==> src/rtl/ledger_pkg.sv <==
// Shared widths, FSM states and response codes for the stock ledger.
package ledger_pkg;

    localparam int unsigned SLOTS   = 4;
    localparam int unsigned SLOT_W  = 2;
    localparam int unsigned CT_W    = 4;
    localparam int unsigned PRICE_W = 4;
    localparam int unsigned TOTAL_W = 8;
    localparam int unsigned CODE_W  = 2;
    localparam int unsigned STEP_W  = 2;

    localparam logic [CODE_W-1:0] RC_OK          = 2'd0;
    localparam logic [CODE_W-1:0] RC_SHORT_STOCK = 2'd1;
    localparam logic [CODE_W-1:0] RC_TILL_SHORT  = 2'd2;
    localparam logic [CODE_W-1:0] RC_OVERFLOW    = 2'd3;

    typedef enum logic [1:0] {
        IDLE  = 2'd0,
        MUL   = 2'd1,
        CHECK = 2'd2,
        RESP  = 2'd3
    } state_t;

endpackage

==> src/rtl/seq_multiplier_4bit.sv <==
// Shift-add 4x4->8 multiplier: one multiplier bit per cycle, LSB first.
module seq_multiplier_4bit
    import ledger_pkg::*;
(
    input  logic               clk,
    input  logic               reset_n,
    input  logic               start,
    input  logic [PRICE_W-1:0] mcand,
    input  logic [PRICE_W-1:0] mplier,
    output logic               done_c,
    output logic [TOTAL_W-1:0] product
);

    logic [PRICE_W-1:0] a_q;
    logic [PRICE_W-1:0] b_q;
    logic [STEP_W-1:0]  step_q;
    logic               busy_q;

    // Last partial product is being accumulated this cycle.
    assign done_c = busy_q && (step_q == STEP_W'(3));

    // Operand capture on start, then one conditional add per step.
    always_ff @(posedge clk or negedge reset_n) begin
        if (!reset_n) begin
            a_q     <= '0;
            b_q     <= '0;
            step_q  <= '0;
            busy_q  <= 1'b0;
            product <= '0;
        end else if (start) begin
            a_q     <= mcand;
            b_q     <= mplier;
            step_q  <= '0;
            busy_q  <= 1'b1;
            product <= '0;
        end else if (busy_q) begin
            if (b_q[step_q]) begin
                product <= product + (TOTAL_W'(a_q) << step_q);
            end
            step_q <= step_q + STEP_W'(1);
            busy_q <= (step_q != STEP_W'(3));
        end
    end

endmodule

==> src/rtl/stock_ledger.sv <==
// Per-slot stock/price store and till keeper with request/response handshakes.
module stock_ledger
    import ledger_pkg::*;
(
    input  logic               clk,
    input  logic               reset_n,
    input  logic               cfg_we,
    input  logic [SLOT_W-1:0]  cfg_slot,
    input  logic [PRICE_W-1:0] cfg_uprice,
    input  logic [CT_W-1:0]    cfg_count,
    input  logic               req_valid,
    output logic               req_ready,
    input  logic [SLOT_W-1:0]  req_slot,
    input  logic               req_ctrl,
    input  logic [PRICE_W-1:0] req_ncel,
    output logic               resp_valid,
    input  logic               resp_ready,
    output logic [CODE_W-1:0]  resp_code,
    output logic [TOTAL_W-1:0] resp_fprice,
    output logic [CT_W-1:0]    resp_new_ct,
    output logic [TOTAL_W-1:0] total,
    output logic [SLOTS-1:0]   empty
);

    state_t state_q, state_d;

    logic [CT_W-1:0]    count_q [SLOTS];
    logic [PRICE_W-1:0] price_q [SLOTS];
    logic [SLOT_W-1:0]  slot_q;
    logic               ctrl_q;
    logic [PRICE_W-1:0] ncel_q;
    logic [CT_W-1:0]    cnt_q;

    logic               mul_start;
    logic               mul_done_c;
    logic [TOTAL_W-1:0] product;

    logic [CODE_W-1:0]  code_c;
    logic [CT_W:0]      ct_sum;
    logic [TOTAL_W:0]   tot_sum;
    logic [CT_W-1:0]    new_ct;

    seq_multiplier_4bit u_mul (
        .clk     (clk),
        .reset_n (reset_n),
        .start   (mul_start),
        .mcand   (price_q[req_slot]),
        .mplier  (req_ncel),
        .done_c  (mul_done_c),
        .product (product)
    );

    assign resp_valid = (state_q == RESP);

    // Per-slot empty flags straight from the stored counts.
    always_comb begin
        empty = '0;
        for (int unsigned i = 0; i < SLOTS; i++) begin
            empty[i] = (count_q[i] == '0);
        end
    end

    // Next state, handshake and prioritised transaction check.
    always_comb begin
        state_d   = state_q;
        req_ready = 1'b0;
        mul_start = 1'b0;
        code_c    = RC_OK;
        ct_sum    = {1'b0, cnt_q} + {1'b0, ncel_q};
        tot_sum   = {1'b0, total} + {1'b0, product};
        new_ct    = ctrl_q ? (cnt_q - ncel_q) : (cnt_q + ncel_q);

        if (ctrl_q && (ncel_q > cnt_q)) begin
            code_c = RC_SHORT_STOCK;
        end else if (!ctrl_q && (product > total)) begin
            code_c = RC_TILL_SHORT;
        end else if ((!ctrl_q && ct_sum[CT_W]) || (ctrl_q && tot_sum[TOTAL_W])) begin
            code_c = RC_OVERFLOW;
        end

        case (state_q)
            IDLE: begin
                req_ready = !cfg_we;
                if (!cfg_we && req_valid) begin
                    mul_start = 1'b1;
                    state_d   = MUL;
                end
            end
            MUL: begin
                if (mul_done_c) state_d = CHECK;
            end
            CHECK:   state_d = RESP;
            RESP: begin
                if (resp_ready) state_d = IDLE;
            end
            default: state_d = IDLE;
        endcase
    end

    // State register.
    always_ff @(posedge clk or negedge reset_n) begin
        if (!reset_n) state_q <= IDLE;
        else          state_q <= state_d;
    end

    // Slot storage, request latch, commit and response registers.
    always_ff @(posedge clk or negedge reset_n) begin
        if (!reset_n) begin
            for (int unsigned i = 0; i < SLOTS; i++) begin
                count_q[i] <= '0;
                price_q[i] <= '0;
            end
            total       <= '0;
            slot_q      <= '0;
            ctrl_q      <= 1'b0;
            ncel_q      <= '0;
            cnt_q       <= '0;
            resp_code   <= RC_OK;
            resp_fprice <= '0;
            resp_new_ct <= '0;
        end else begin
            if ((state_q == IDLE) && cfg_we) begin
                count_q[cfg_slot] <= cfg_count;
                price_q[cfg_slot] <= cfg_uprice;
            end
            if (mul_start) begin
                slot_q <= req_slot;
                ctrl_q <= req_ctrl;
                ncel_q <= req_ncel;
                cnt_q  <= count_q[req_slot];
            end
            if (state_q == CHECK) begin
                resp_code <= code_c;
                if (code_c == RC_OK) begin
                    resp_fprice     <= product;
                    resp_new_ct     <= new_ct;
                    count_q[slot_q] <= new_ct;
                    total           <= ctrl_q ? (total + product) : (total - product);
                end else begin
                    resp_fprice <= '0;
                    resp_new_ct <= cnt_q;
                end
            end
        end
    end

endmodule

==> config.mk <==
export PLATFORM = asap7
export DESIGN_NAME = stock_ledger
export DESIGN_NICKNAME = d
export VERILOG_FILES = /design/src/rtl/ledger_pkg.sv /design/src/rtl/seq_multiplier_4bit.sv /design/src/rtl/stock_ledger.sv
export SDC_FILE = /design/constraint.sdc
export NUM_CORES = 1
export LEC_CHECK = 0
export BUFFER_PORTS_ARGS = -buffer_cell BUFx4_ASAP7_75t_R
export CAP_MARGIN = 20
export CORE_MARGIN = 1
export CORE_UTILIZATION = 30
export CORNER = TC
export DETAILED_ROUTE_END_ITERATION = 10
export GPL_TIMING_DRIVEN = 0
export HOLD_SLACK_MARGIN = 12.0
export SLEW_MARGIN = 0
export SYNTH_ARGS = -nofsm -noshare
export SYNTH_HDL_FRONTEND = slang
export SYNTH_SLANG_ARGS = --single-unit
==> constraint.sdc <==
# times in ps, capacitances in fF
create_clock -name clk -period 357 [get_ports clk]
set_input_delay 107.1 -clock clk [delete_from_list [all_inputs] [get_ports clk]]
set_output_delay 107.1 -clock clk [all_outputs]
set_load 10 [all_outputs]
# Yosys cells after proc, flatten, opt, wreduce, memory -nomap -nowiden
# Cells that the tools add are included.
dict set report totals {
  word_cells 111
  regBits 82
}
dict set report op_classes {
  bitwise_logic 3
  n_lt_le_gt_ge 8
  eq_ne 8
  shift 1
  addsub 8
  reduce_logical 23
  mux 39
}
# cell n
set op_table {}
lappend op_table {{16-bit bitwise mux} 3}
lappend op_table {{16-bit two-way mux} 3}
lappend op_table {{8-bit two-way mux} 5}
lappend op_table {{4-bit two-way mux} 8}
lappend op_table {{8-bit adder} 2}
lappend op_table {{4-bit binary-select mux with 2-bit select} 2}
lappend op_table {{4-bit demux with 2-bit select} 2}
lappend op_table {{4-bit zero test} 4}
lappend op_table {{2-bit two-way mux} 8}
lappend op_table {{8-bit by 8-bit adder with 9-bit output} 1}
lappend op_table {{3-bit >= comparator, second input constant} 3}
lappend op_table {{1-bit logical AND} 9}
lappend op_table {{2-bit inverter with 3-bit output} 3}
lappend op_table {{8-bit greater-than comparator} 1}
lappend op_table {{2-bit case mux with 4 select lines} 1}
lappend op_table {{4-bit by 2-bit left shift with 8-bit output} 1}
lappend op_table {{8-bit subtractor} 1}
lappend op_table {{2-bit == test, second input constant} 3}
lappend op_table {{3-bit by 1-bit less-than comparator with 1-bit output, second input constant} 2}
lappend op_table {{1-bit two-way mux} 6}
lappend op_table {{2-bit inequality test, second input constant} 3}
lappend op_table {{4-bit by 4-bit adder with 5-bit output} 1}
lappend op_table {{4-bit adder} 1}
lappend op_table {{4-bit greater-than comparator} 1}
lappend op_table {{other kinds (12)} 16}

# Longest topological paths before layout
# Gate-level depths: netlist of the first run.
dict set report logic_depth {
  depth_word 10
  depth_mapped 13
  ltp_nobuf 13
}

# Modules after synthesis
# A second synthesis of the first run with hierarchy kept.
dict set report hier_totals {
  cells_unflattened 640
  hier_area_um2 86.445
}
# mod area_each_um2 instances cells_per_inst seq_area_each_um2
set by_module_without_submodules {}
lappend by_module_without_submodules {stock_ledger 63.875 1 473 25.398}
lappend by_module_without_submodules {seq_multiplier_4bit 22.570 1 167 7.203}

# Worst setup path after synthesis of the first run
# OpenSTA, ideal clock, no wires.
dict set report synth_path {
  path_type {register -> register}
  startpoint {register total[1]}
  endpoint {register total[7]}
  synth_period_minus_slack_ps 428.3
  path_stages_with_launch 12
  setup_slack_ps -71.3
  t_arrival_ps 409.4
  required_ps 338.0
  path_cell_list {DFFASRHQNx1 INVx1 FAx1 INVx1 FAx1 MAJx2 OA221x2 OA211x2 AO21x1 XNOR2x2 AND2x2 XNOR2x2}
}
dict set report synth_between {
  elab_chain_len 8
  word_cells_on_any_way 13
  cone_classes {add/sub (3); order compare (1); mux (4); reduce/logical (5)}
}
# element line
set synth_lines {}
lappend synth_lines {{start: declaration} stock_ledger.sv:21} ;# output logic [TOTAL_W-1:0] total,
lappend synth_lines {{start signal: assignment} stock_ledger.sv:138} ;# total <= ctrl_q ? (total + product) : (total - product);
lappend synth_lines {{8-bit by 8-bit adder with 9-bit output} stock_ledger.sv:70} ;# tot_sum = {1'b0, total} + {1'b0, product};
lappend synth_lines {{1-bit logical AND} stock_ledger.sv:77} ;# end else if ((!ctrl_q && ct_sum[CT_W]) || (ctrl_q && tot_sum[TOTAL_W])) begin
lappend synth_lines {{1-bit logical OR} stock_ledger.sv:77}
lappend synth_lines {{2-bit two-way mux} stock_ledger.sv:77}
lappend synth_lines {{2-bit two-way mux} stock_ledger.sv:75} ;# end else if (!ctrl_q && (product > total)) begin
lappend synth_lines {{2-bit two-way mux} stock_ledger.sv:73} ;# if (ctrl_q && (ncel_q > cnt_q)) begin
lappend synth_lines {{2-bit zero test} stock_ledger.sv:134} ;# if (code_c == RC_OK) begin
lappend synth_lines {{2-bit AND reduction (no line)} -}
# Parallel ways exist; a longest one is shown, timed or not.
# A chain may end at the register's enable or synchronous reset.

# Worst setup path in the final report of the first run
dict set report layout_path {
  startpoint {register u_mul.product[0]}
  endpoint {register total[7]}
}
dict set report layout_between {
  elab_chain_len 8
  word_cells_on_any_way 13
  cone_classes {add/sub (3); order compare (1); mux (4); reduce/logical (5)}
}
# element line
set layout_lines {}
lappend layout_lines {{start: declaration} seq_multiplier_4bit.sv:11} ;# output logic [TOTAL_W-1:0] product
lappend layout_lines {{start signal: assignment} seq_multiplier_4bit.sv:38} ;# product <= product + (TOTAL_W'(a_q) << step_q);
lappend layout_lines {{8-bit by 8-bit adder with 9-bit output} stock_ledger.sv:70}
lappend layout_lines {{1-bit logical AND} stock_ledger.sv:77}
lappend layout_lines {{1-bit logical OR} stock_ledger.sv:77}
lappend layout_lines {{2-bit two-way mux} stock_ledger.sv:77}
lappend layout_lines {{2-bit two-way mux} stock_ledger.sv:75}
lappend layout_lines {{2-bit two-way mux} stock_ledger.sv:73}
lappend layout_lines {{2-bit zero test} stock_ledger.sv:134}
lappend layout_lines {{2-bit AND reduction (no line)} -}
# Parallel ways exist; a longest one is shown, timed or not.

==> impl_summary.md, run 1 <==
Floorplanning
The core region is 275 um2. The overall die area is 351 um2. Measured along the x axis, the die boundary spans 18.7 um. 50 I/O pins were placed.

The number of core rows is roughly 60. The die height is 18.7 um. For this configuration, the core starts out at a cell density of a little under a third.

Synthesis
The synthesized area per cell is 0.135 um2. For this run, the number of Yosys warnings is 1. The synthesized design contains 82 register bits. The biggest area contributor in the post-synthesis netlist is DFFASRHQNx1. The synthesized netlist cell count is 620.

The sequential cell area fraction in the yosys report is between 30% and 40%. The distinct cell type count of the synthesized netlist is 42. The netlist area before placement is 84.0 um2. The synthesized design devotes to its leading area cell type 37.0% of total area.

By area the synthesized netlist is led by DFFASRHQNx1 37%, OA21x2 6.6%, AO21x1 6.0%, NAND2x1 4.5%, AND2x2 4.2%.

STA
The slew of the pin with the lowest slew margin is 253 ps. The hold violation total from the final report is 0. The final critical path takes up 114% of the cycle.

The number of max-slew violations in the final report is 0. The worst hold margin is around 53 ps. After routing, the total negative slack on setup checks comes to -1163 ps. Setup repair after global routing could not meet its margin everywhere. Setup violations remaining at the end of the flow were counted as between 40 and 50.

For the final database, setup skew stands at 5.82 ps. For the finished layout, the period the worst path requires is a little over 400 ps. The worst pin sits at a relative slew slack of 20.8%.

The top achievable clock speed is between 2000 and 2500 MHz. Across all setup checks in the final design, the least slack found is -49.2 ps.

Clock tree
In this run the clock root is driven by a BUFx4. The H-tree was split into 3 levels. After clock tree synthesis, the clock-pin slew on the worst setup and hold paths is about 31 ps.

The buffer levels on the longest clock path is 2. For the worst-skew pair, the clock arrives at the later sink with an insertion delay of slightly below 70 ps. The number of sinks on the clock net is 82. The count of hold buffers inserted by post-cts repair is 0. TritonCTS built the clock tree. The total clock buffers created by CTS is 9.

Pwr
The total power draw is ~0.0023 W. The share of total power consumed by net switching is a little under half. Of the total power, registers draw 24.7%. The share of total power dissipated in the clock network is 7.7%. For this design the ratio of total power to cell area is 22000 nW/um2.

The reported leakage power is ~79 nW. The worst IR drop on VDD is 9.42 mV. In this run the power spent charging and discharging nets is 0.00103 W. The internal portion of total power is approximately 0.0012 W. The share of power burned in combinational logic is between 60% and 70%.

Job
Across the run, the number of max-cap violations was 0.

Setup path
STA classifies the critical path startpoint as a register. At the worst endpoint, the arrival time is 457 ps. In this run the register-to-register setup slack is -49 ps. STA classifies the critical path endpoint as a register. The terminus of the critical flop-to-flop path is total[7]$_DFFE_PN0P_. Of all nets on the critical path, the largest fanout is 2. The required time at the worst-slack endpoint is 408 ps. The number of cells on the worst reg-to-reg path is 13. In this run the critical register-to-register path is launched from u_mul.product[0]$_DFFE_PN0P_. The type of the worst setup path is reg2reg.

Outcome
The flow ran to the end, but the final reports show violations. The final reports fail on setup timing.

Drt
The total length of routed M3 wires is 953 um. The vias per cell is 6.72. For this block, wires on M2 add up to a little under 800 um.

The total detailed-routing wirelength is 1930 um. The count of antenna-violating nets left after detailed routing is 0. In this run the top signal layer used is M5. The routed length on M4 is roughly 160 um. Before antenna repair, the detailed router went through 4 iterations.

The violation count after the first detailed-route iteration is 94. After detailed routing, the number of remaining DRC violations is 0. After detailed routing, the average wire length per cell comes to 2.08 um.

Detailed routing inserted a total of roughly 6200 vias.

Final layout
The growth of design area from synthesis to finish is 23.2%. The post-route netlist has 42.4% of its cells at a drive strength greater than 1. The number of nets in the layout is 833. The finished cells cover slightly above 100 um2. 0 antenna diodes ended up in the layout.

Placement
The count of port buffers added during placement is a little under 50. At the placement stage, the worst setup path has a slack of -73.0 ps. The final weighted congestion in routability-driven placement is 0.576. After detailed placement, the total cell area comes to 96.2 um2. Once detailed placement completed, the half-perimeter wirelength came to 1410 um.

Hold path
The worst hold path begins at resp_ready. The path with the worst hold slack has its endpoint at state_q[1]$_DFFE_PN0P_. The path category of the worst min-delay check is in2reg. Counting instances, the worst hold path has a depth of 2.

GRT
Global routing used 6.76% of the available tracks. The remaining global-route overflow is 0. The maximum number of pins on one net before global-route repair is 83. The global-route wire length before repair is 2970 um. The via count of the first global-routing pass is 5710.
-- cell families (layout without fill, tap and decap cells) --
logic type	count (synthesis)	count (layout)	synth area share [%]
adders and majority gates	21	21	4.06
buffers and inverters	114	220	7.64
and+or+nand+nor	185	185	20.2
AOI/OAI and AO/OA	199	199	27.6
xor gates and xnor gates	18	18	3.44
DFF	82	82	37.0
other	1	82	0.0521
-- flip-flops by register name, indices dropped and copies added, names as in the netlist --
name / cells
u_mul.a_q: 4
ncel_q: 4
ctrl_q: 1
price_q: 16
u_mul.product: 8
resp_code: 2
count_q: 16
u_mul.step_q: 2
slot_q: 2
u_mul.busy_q: 1
resp_fprice: 8
cnt_q: 4
total: 8
state_q: 2
resp_new_ct: 4
-- area by class of cell --
class | count | area, um2
Buffer | 36 | 3.47
Clock buffer | 9 | 0.919
Clock inverter | 7 | 0.948
Fill cell | 1381 | 171
Inverter | 78 | 3.54
Multi-Input combinational cell | 423 | 47.3
Sequential cell | 82 | 31.1
Tap cell | 122 | 3.56
Tie cell | 82 | 3.59
Timing Repair Buffer | 90 | 9.03
-- layout by cell type, fill, tap and decap left out, drive strengths merged, types with 7 or more instances in the layout --
cell type    n
OA211       21
MAJ         12
AO21        58
AOI211       9
AND4         7
XNOR2       12
OR2         17
OR3         10
AO22         9
OA21        54
INV         84
OAI22        7
NOR2        28
NAND2       43
BUF        135
AOI21       13
FA           9
DFFASRHQN   82
OR4         15
AND3        20
TIEHI       82
AO221        7
AND2        40
-- critical path, stage by stage, from the launching register on --
cell	delay [ps]
DFFASRHQNx1	64
INVx1	14
AND2x2	24
FAx1	26
MAJx2	36
INVx2	8
MAJx2	28
FAx1	30
MAJx2	34
MAJx2	23
AO21x1	20
XNOR2x2	35
AND2x2	19
XNOR2x2	27
-- cell usage after synthesis (all sizes together) --
cell	count
TIEHI	1
OR2	17
OA22	2
INV	78
NAND3	1
AND4	7
AO22	9
OAI21	4
AOI221	2
AND2	40
NAND2	43
OA211	21
AO211	4
NOR2	28
OA31	2
AOI21	13
OAI22	7
MAJ	12
AO31	1
AO221	7
OA221	1
AO222	1
OR3	10
XOR2	6
OA21	54
AO21	58
NOR3	3
DFFASRHQN	82
FA	9
AO32	1
AND3	20
AOI211	9
OR4	15
BUF	36
AOI22	3
XNOR2	12
OR5	1
-- how the worst max path moves through the flow --
stage                            startpoint  slack, ps  cells after the start                   end
3_3_place_gp   u_mul.product[1]$_DFFE_PN0P_        -74                     12  total[7]$_DFFE_PN0P_
4_1_cts        u_mul.product[0]$_DFFE_PN0P_        -52                     13  total[7]$_DFFE_PN0P_
3_5_place_dp   u_mul.product[1]$_DFFE_PN0P_        -73                     12  total[7]$_DFFE_PN0P_
5_1_grt        u_mul.product[0]$_DFFE_PN0P_        -63                     13  total[7]$_DFFE_PN0P_
6_report       u_mul.product[0]$_DFFE_PN0P_        -49                     13  total[7]$_DFFE_PN0P_
2_1_floorplan  u_mul.product[0]$_DFFE_PN0P_        -53                     13  total[7]$_DFFE_PN0P_
-- through the flow --
stage | util (%) | std cells
floorplan | - | 701
global placement | 35.0 | 872
detailed placement | 35.0 | 872
CTS | 37.0 | 919
global route | 37.6 | 929
finish | 37.6 | 929
-- routing by layer --
metal / global-route usage, % / up-vias
M1: - / 2386
M2: 16.3 / 3539
M3: 13.8 / 293
M4: 1.76 / 24
M5: 1.14 / 0
M6: 0 / 0
M7: 0 / -
-- repair_timing --
action | 4_1_cts | 5_1_grt
gates resized for setup | 22 | 18
setup endpoints to repair | 41 | 42
pin swaps | 21 | 19
setup buffers | 29 | 8
gates cloned | 2 | 2
-- power by group through the flow --
| stage | Sequential [W] | Combinational (W) | Clock [W] |
|---|---|---|---|
| 2_1_floorplan | 0.000562 | 0.00121 | 0 |
| 3_3_place_gp | 0.000581 | 0.00140 | 0 |
| 3_5_place_dp | 0.000582 | 0.00140 | 0 |
| 4_1_cts | 0.000562 | 0.00151 | 0.000177 |
| 5_1_grt | 0.000570 | 0.00160 | 0.000186 |
| 6_report | 0.000561 | 0.00154 | 0.000174 |
(Power assumes the default switching activity.)
==> run 2: changes to the inputs <==
--- a/config.mk
+++ b/config.mk
@@ -8,11 +8,12 @@
 export BUFFER_PORTS_ARGS = -buffer_cell BUFx4_ASAP7_75t_R
 export CAP_MARGIN = 20
 export CORE_MARGIN = 1
-export CORE_UTILIZATION = 30
+export CORE_UTILIZATION = 45
 export CORNER = TC
 export DETAILED_ROUTE_END_ITERATION = 10
 export GPL_TIMING_DRIVEN = 0
 export HOLD_SLACK_MARGIN = 12.0
+export PLACE_DENSITY = 0.67
 export SLEW_MARGIN = 0
 export SYNTH_ARGS = -nofsm -noshare
 export SYNTH_HDL_FRONTEND = slang
==> impl_summary.md, run 2 (synthesis gave the netlist of run 1 again) <==
Floorplanning
The placeable core region is 184 um2. The die height is 15.7 um. For this design the top-level I/O count stands at 50.

The number of core rows is 50. The overall die area is ~250 um2. The die width is 15.7 um. The initial utilization of the core area, before any placement, comes to 45.7%.

Drt
The vias per cell is between 6 and 7. After the first detailed-routing iteration, the DRC count stood at 121. The detail-routed net length per standard cell is 2.09 um. The number of search-and-repair iterations in the first detailed-routing pass is 4. The detailed router placed 6306 vias in this run.

The remaining design rule violation count is 0. The total detailed-routing wirelength is 1890 um. The count of antenna-violating nets left after detailed routing is 0.

STA
The minimum period implied by the final worst setup slack is 407 ps. Setup violations remaining at the end of the flow were counted as 41. The number of max-slew violations in the final report is 0. The top achievable clock speed is between 2000 and 2500 MHz. For the final routed database, the setup TNS stands at -1097 ps. Setup repair after global routing could not meet its margin everywhere. The worst setup skew after layout is ~5 ps. The slew of the pin with the lowest slew margin is approximately 220 ps. The worst slew slack as a fraction of its limit is 31.3%. After layout, the worst setup slack is -50.4 ps. The hold violation total from the final report is 0. The worst path uses 114% of the clock period.

Setup path
The signal on the critical path passes through INVx2 > AND2x4 > FAx1 > MAJx2 > INVx2 > MAJx2 > FAx1 > MAJx2 > MAJx2 > AO21x1 > XNOR2x2 > AND2x2 > XNOR2x2. The maximum fanout along the worst path is 2. The cell family with the largest share of critical-path delay is adder cells. The worst path arrival time is around 460 ps.

For flop-to-flop paths, the worst setup slack is -50 ps. Together, buffers and inverters on the worst path number 2. On the worst path, the slowest cell contributes a delay of 69 ps. The startpoint class of the critical path is a register. For the worst setup path, the data required time is 409 ps. The slowest cell on the critical path is DFFASRHQNx1. STA classifies the critical path endpoint as a register.

By startpoint and endpoint, the worst setup path is classified as reg2reg. Counting stages on the worst path, the most repeated cell is MAJx2.

Hold path
The path category of the worst min-delay check is in2reg.

Final layout
The count of placed standard cells in the final layout, fillers left out is just over 900. The filler cell count is around 950. Registers take a little over 30 um2.

The finished cells cover 102 um2. The top cell types in the final layout, fill and taps aside, are 82 x DFFASRHQNx1, 82 x TIEHIx1, 69 x INVx1. The area of the multi-input gates is 46.9 um2. The largest registers in the layout are count_q x16, price_q x16.

The growth of design area from synthesis to finish is 21.6%. The ratio of cells with drive above 1 in the final layout is between 40% and 50%. The number of nets in the layout is 831. At the end of the flow the core is filled with cells to 55.6%. The antenna diode instance count is 0.

Clock tree
The clock-pin transition on the worst setup and hold timing paths is 27 ps. CTS saw 82 sinks. TritonCTS built the clock tree. The buffer levels on the longest clock path is 2. Buffers inserted during clock tree synthesis total 9. The clock latency on the worst-skew pair is 66 ps. The H-tree generated during clock tree synthesis spans 3 levels.

The tree is rooted in a BUFx4.

GRT
The via count of the first global-routing pass is 5921. The remaining global-route overflow is 0. Entering global routing, the biggest net connects 83 pins.

The aggregate global-route resource usage is 9.40%. The first global-routing pass estimated 2940 um of wire.

Placement
The half-perimeter wire length of the detailed placement result is 1370 um. The count of buffers added on input and output ports is 49. The placed instance count is 850. The worst setup timing slack at the placement stage is -81.2 ps. At the end of routability-driven placement, the weighted congestion stood at around 0.57. The cell area after placement is 95.6 um2.

Pwr
The worst IR drop on VDD is ~5.0 mV. The total power divided by cell area is 22200 nW/um2. The analysis attributes to cell leakage a power of 78.5 nW.

Outcome
The flow ran to the end, but the final reports show violations. The checks that failed: setup timing.

Job
The tool flagged a number of max-cap violations equal to 0.
==> run 2: area by class of cell <==
type	count	share of cell area [%]
tie cells	82	3.51
multi-input cells	423	46.0
well taps	100	2.86
inverters	78	3.49
clock buffers	11	1.17
repair buffers	88	8.88
clock inverters	5	0.443
plain buffers	36	3.23
flip-flops and latches	82	30.5
==> run 2: per-stage QoR <==
step	power, W	hold slack (ps)
6_report	0.00226	54.6
5_1_grt	0.00234	48.4
4_1_cts	0.00224	51.6
3_5_place_dp	0.00198	58.0
3_3_place_gp	0.00197	56.6
2_1_floorplan	0.00177	55.2
==> run 2: report_power, final <==
part	total [W]	switching, W	internal, W	leakage (nW)
clock network	0.000171	0.000104	0.0000673	1.99
registers	0.000566	0.000116	0.000450	14.1
logic	0.00153	0.000794	0.000733	62.5
==> run 2: final timing paths <==
kind	from	to	cells after the start
worst min register to register	resp_new_ct[0]$_DFFE_PN0P_	resp_new_ct[0]$_DFFE_PN0P_	1
worst max register to register	u_mul.product[0]$_DFFE_PN0P_	total[7]$_DFFE_PN0P_	13
worst min-delay path	resp_ready	state_q[1]$_DFFE_PN0P_	2
max in group asynchronous	reset_n	price_q[11]$_DFFE_PN0P_	1
min in group asynchronous	reset_n	resp_fprice[3]$_DFFE_PN0P_	1
worst max-delay path	u_mul.product[0]$_DFFE_PN0P_	total[7]$_DFFE_PN0P_	13
==> run 2: timing repair <==
item | in CTS | in global routing
hold buffers | 0 | 0
endpoints found under the setup margin | 41 | 43
pin swaps | 28 | 18
setup buffers | 26 | 10
gates cloned | 3 | 1
endpoints found under the hold margin | 0 | 0
gates resized for setup | 27 | 7
==> run 2: worst register-to-register path, stage by stage, from the launching register on <==
cell and delay, ps:
DFFASRHQNx1 69, INVx2 15, AND2x4 22, FAx1 24
MAJx2 36, INVx2 8, MAJx2 29, FAx1 32
MAJx2 35, MAJx2 23, AO21x1 20, XNOR2x2 35
AND2x2 20, XNOR2x2 28
==> run 2: per-layer routing <==
metal | track usage, % | wire length, um
M6 | 0 | 0
M7 | 0 | 0
M2 | 20.3 | 703
M3 | 20.8 | 1020
M4 | 1.82 | 128
M5 | 2.34 | 39
==> run 3: changes to the inputs <==
--- a/config.mk
+++ b/config.mk
@@ -10,6 +10,7 @@
 export CORE_MARGIN = 1
 export CORE_UTILIZATION = 45
 export CORNER = TC
+export CTS_CLUSTER_SIZE = 14
 export DETAILED_ROUTE_END_ITERATION = 10
 export GPL_TIMING_DRIVEN = 0
 export HOLD_SLACK_MARGIN = 12.0
==> constraint.sdc (replaced) <==
# times in ps, capacitances in fF
create_clock -name clk -period 357 [get_ports clk]
set_input_delay 107.1 -clock clk [delete_from_list [all_inputs] [get_ports clk]]
set_output_delay 107.1 -clock clk [all_outputs]
set_load 5 [all_outputs]
==> impl_summary.md, run 3 (synthesis gave the netlist of run 1 again) <==
Floorplanning
The die covers 245 um2. The die is 15.7 um tall. The number of primary I/O pins is 50.

The floorplan step defined a core boundary enclosing 184 um2. The die width is 15.7 um. The floorplan has 50 rows.

The initial cell density of the core is 45.7%.

Placement
The cell area after placement is between 90 and 100 um2. The count of port buffers added during placement is 49. The half-perimeter wire length of the detailed placement result is 1400 um. The final weighted congestion in routability-driven placement is 0.581. The worst setup timing slack at the placement stage is -73.3 ps.

STA
The final critical path takes up 115% of the cycle. Setup repair after global routing could not meet its margin everywhere. The slew of the pin with the lowest slew margin is 253 ps. The count of endpoints failing setup in the final report is 40. For the final database, setup skew stands at ~5 ps. The worst slew slack as a fraction of its limit is a little over a fifth. The number of max-slew violations in the final report is 0.

The minimum period implied by the final worst setup slack is 409 ps. After layout, the worst setup slack is -51.9 ps. The hold violation total from the final report is 0.

Hold timing on the final database bottoms out at a slack of 53.6 ps. Static timing analysis puts the maximum clock frequency at approximately 2400 MHz.

Final layout
The growth of design area from synthesis to finish is 22.3%. The number of nets in the layout is 830. The area used by sequential logic in the layout is 31.1 um2. The multi-input combinational cells in the finished layout cover a total of 47.3 um2. The filler cell count is ~950.

In the final layout, the registers with the most flip-flops are count_q x16, price_q x16. The number of antenna diodes in the final layout is 0. The library cells used most frequently in the layout, excluding fill and tap cells, are 82 x DFFASRHQNx1, 82 x TIEHIx1, 71 x INVx1. Cells with a size suffix above 1 make up 41.8% of the layout. The finished cells cover 103 um2.

GRT
The maximum number of pins on one net before global-route repair is 83. The remaining global-route overflow is 0. The first global-routing pass estimated 2950 um of wire. The aggregate global-route resource usage is under 10%. The via count of the first global-routing pass was 5843.

Job
The tool flagged a number of max-cap violations equal to 0.

Clock tree
The tree built by TritonCTS fans out to 82 sinks. For the worst-skew pair, the clock arrives at the later sink with an insertion delay of 67 ps. After clock tree synthesis, the clock-pin slew on the worst setup and hold paths is between 20 and 30 ps. The H-tree generated during clock tree synthesis spans 3 levels. TritonCTS built the clock tree. The number of clock buffers added by TritonCTS is 9. The master cell of the clock root buffer is BUFx4.

No sink is reached through more buffers than the 2 on the longest clock path.

Pwr
The total power draw is 0.00220 W. The share of total power consumed by net switching is a little over two fifths. Dividing total power by cell area gives a power density of 21500 nW/um2.

The clock network burns 8.3% of the power. The worst IR drop on VDD is 5.09 mV. The reported leakage power is 78.2 nW. The net switching power is around 0.00095 W.

The relative contribution of sequential cells to total power is 25.7%. The internal portion of total power is 0.00126 W. The share of power burned in combinational logic is 66.1%.

Setup path
The delay of the slowest cell on the worst path is about 64 ps. The worst register-to-register path begins at u_mul.product[0]$_DFFE_PN0P_. The register-to-register setup slack is -52 ps. Among all stages on the critical path, the largest delay is contributed by DFFASRHQNx1. STA puts the critical path data arrival time at 458 ps. The maximum fanout along the worst path is 2.

The terminus of the critical flop-to-flop path is total[7]$_DFFE_PN0P_. The depth of the most critical reg-to-reg path is 13. The kind of end point of the critical path is a register.

The startpoint class of the critical path is a register. On the critical path the largest part of the delay comes from adder cells. The signal on the critical path passes through INVx1 > AND2x2 > FAx1 > MAJx2 > INVx2 > MAJx2 > FAx1 > MAJx2 > MAJx2 > AO21x1 > XNOR2x2 > AND2x2 > XNOR2x2. For the worst setup path, the data required time is about 410 ps. The library cell appearing most often on the critical path is MAJx2. The type of the worst setup path is reg2reg. The count of buffering cells on the critical path with inverters included is 2.

Drt
The vias per cell is 7.10. The remaining design rule violation count is 0. The detail-routed net length per standard cell is 2.09 um. Once detail routing completed, the nets flagged for antenna violations numbered 0. The final layout contains routed wiring with a total length of around 1900 um. The via total after detailed routing is roughly 6400. Before antenna repair, the detailed router went through 4 iterations. The violation count after the first detailed-route iteration is 172.

Hold path
The source of the worst hold timing path is resp_ready. The path category of the worst min-delay check is in2reg. The endpoint with the worst hold slack is state_q[1]$_DFFE_PN0P_. Along the worst hold path, the cell count comes to 2.

Outcome
The checks that failed: setup timing. The run finished, with violations left.
==> run 3: power by group through the flow <==
stage / combinational [W] / sequential, W / clock, W
3_3_place_gp: 0.00131 / 0.000580 / 0
3_5_place_dp: 0.00133 / 0.000583 / 0
6_report: 0.00146 / 0.000566 / 0.000183
5_1_grt: 0.00152 / 0.000574 / 0.000195
4_1_cts: 0.00142 / 0.000566 / 0.000186
2_1_floorplan: 0.00114 / 0.000562 / 0
==> run 3: how the worst max path moves through the flow <==
| stage | from | end | cells past startpoint |
|---|---|---|---|
| 6_report | u_mul.product[0]$_DFFE_PN0P_ | total[7]$_DFFE_PN0P_ | 13 |
| 5_1_grt | u_mul.product[0]$_DFFE_PN0P_ | total[7]$_DFFE_PN0P_ | 13 |
| 4_1_cts | u_mul.product[0]$_DFFE_PN0P_ | total[7]$_DFFE_PN0P_ | 13 |
| 3_5_place_dp | u_mul.product[0]$_DFFE_PN0P_ | total[7]$_DFFE_PN0P_ | 13 |
| 3_3_place_gp | u_mul.product[0]$_DFFE_PN0P_ | total[7]$_DFFE_PN0P_ | 13 |
| 2_1_floorplan | u_mul.product[0]$_DFFE_PN0P_ | total[7]$_DFFE_PN0P_ | 13 |
==> run 3: stage by stage <==
| step | TNS [ps] | utilization [%] | std cells |
|---|---|---|---|
| finish | -1298 | 55.9 | 904 |
| global route | -1775 | 55.9 | 904 |
| CTS | -1072 | 55.3 | 897 |
| detailed placement | -1042 | 52.0 | 850 |
| global placement | -875 | 52.0 | 850 |
| floorplan | -225 | - | 701 |
==> run 3: layout make-up <==
class                      count  share of cell area [%]
multi-input combinational    423                    46.1
timing repair buffer          87                    8.56
clock buffer                  11                    1.26
sequential                    82                    30.3
clock inverter                 5                   0.909
buffer                        36                    3.19
tap                          100                    2.84
inverter                      78                    3.42
tie                           82                    3.49
==> run 3: timing repair <==
action	CTS	global route
setup endpoints to repair	38	42
setup buffers	28	7
hold buffers	0	0
hold endpoints to repair	0	0
resized for setup	25	13
gates cloned	3	1
pin swaps	28	35
==> run 3: layer usage <==
| layer | global-route usage, % | share of wire [%] | wire length (um) | vias to the layer above |
|---|---|---|---|---|
| M7 | 0 | 0 | 0 | - |
| M6 | 0 | 0 | 0 | 0 |
| M5 | 2.33 | 2.1 | 39 | 0 |
| M4 | 1.95 | 8.7 | 165 | 35 |
| M3 | 20.5 | 53 | 1000 | 388 |
| M2 | 20.8 | 36 | 678 | 3611 |
| M1 | - | - | - | 2380 |
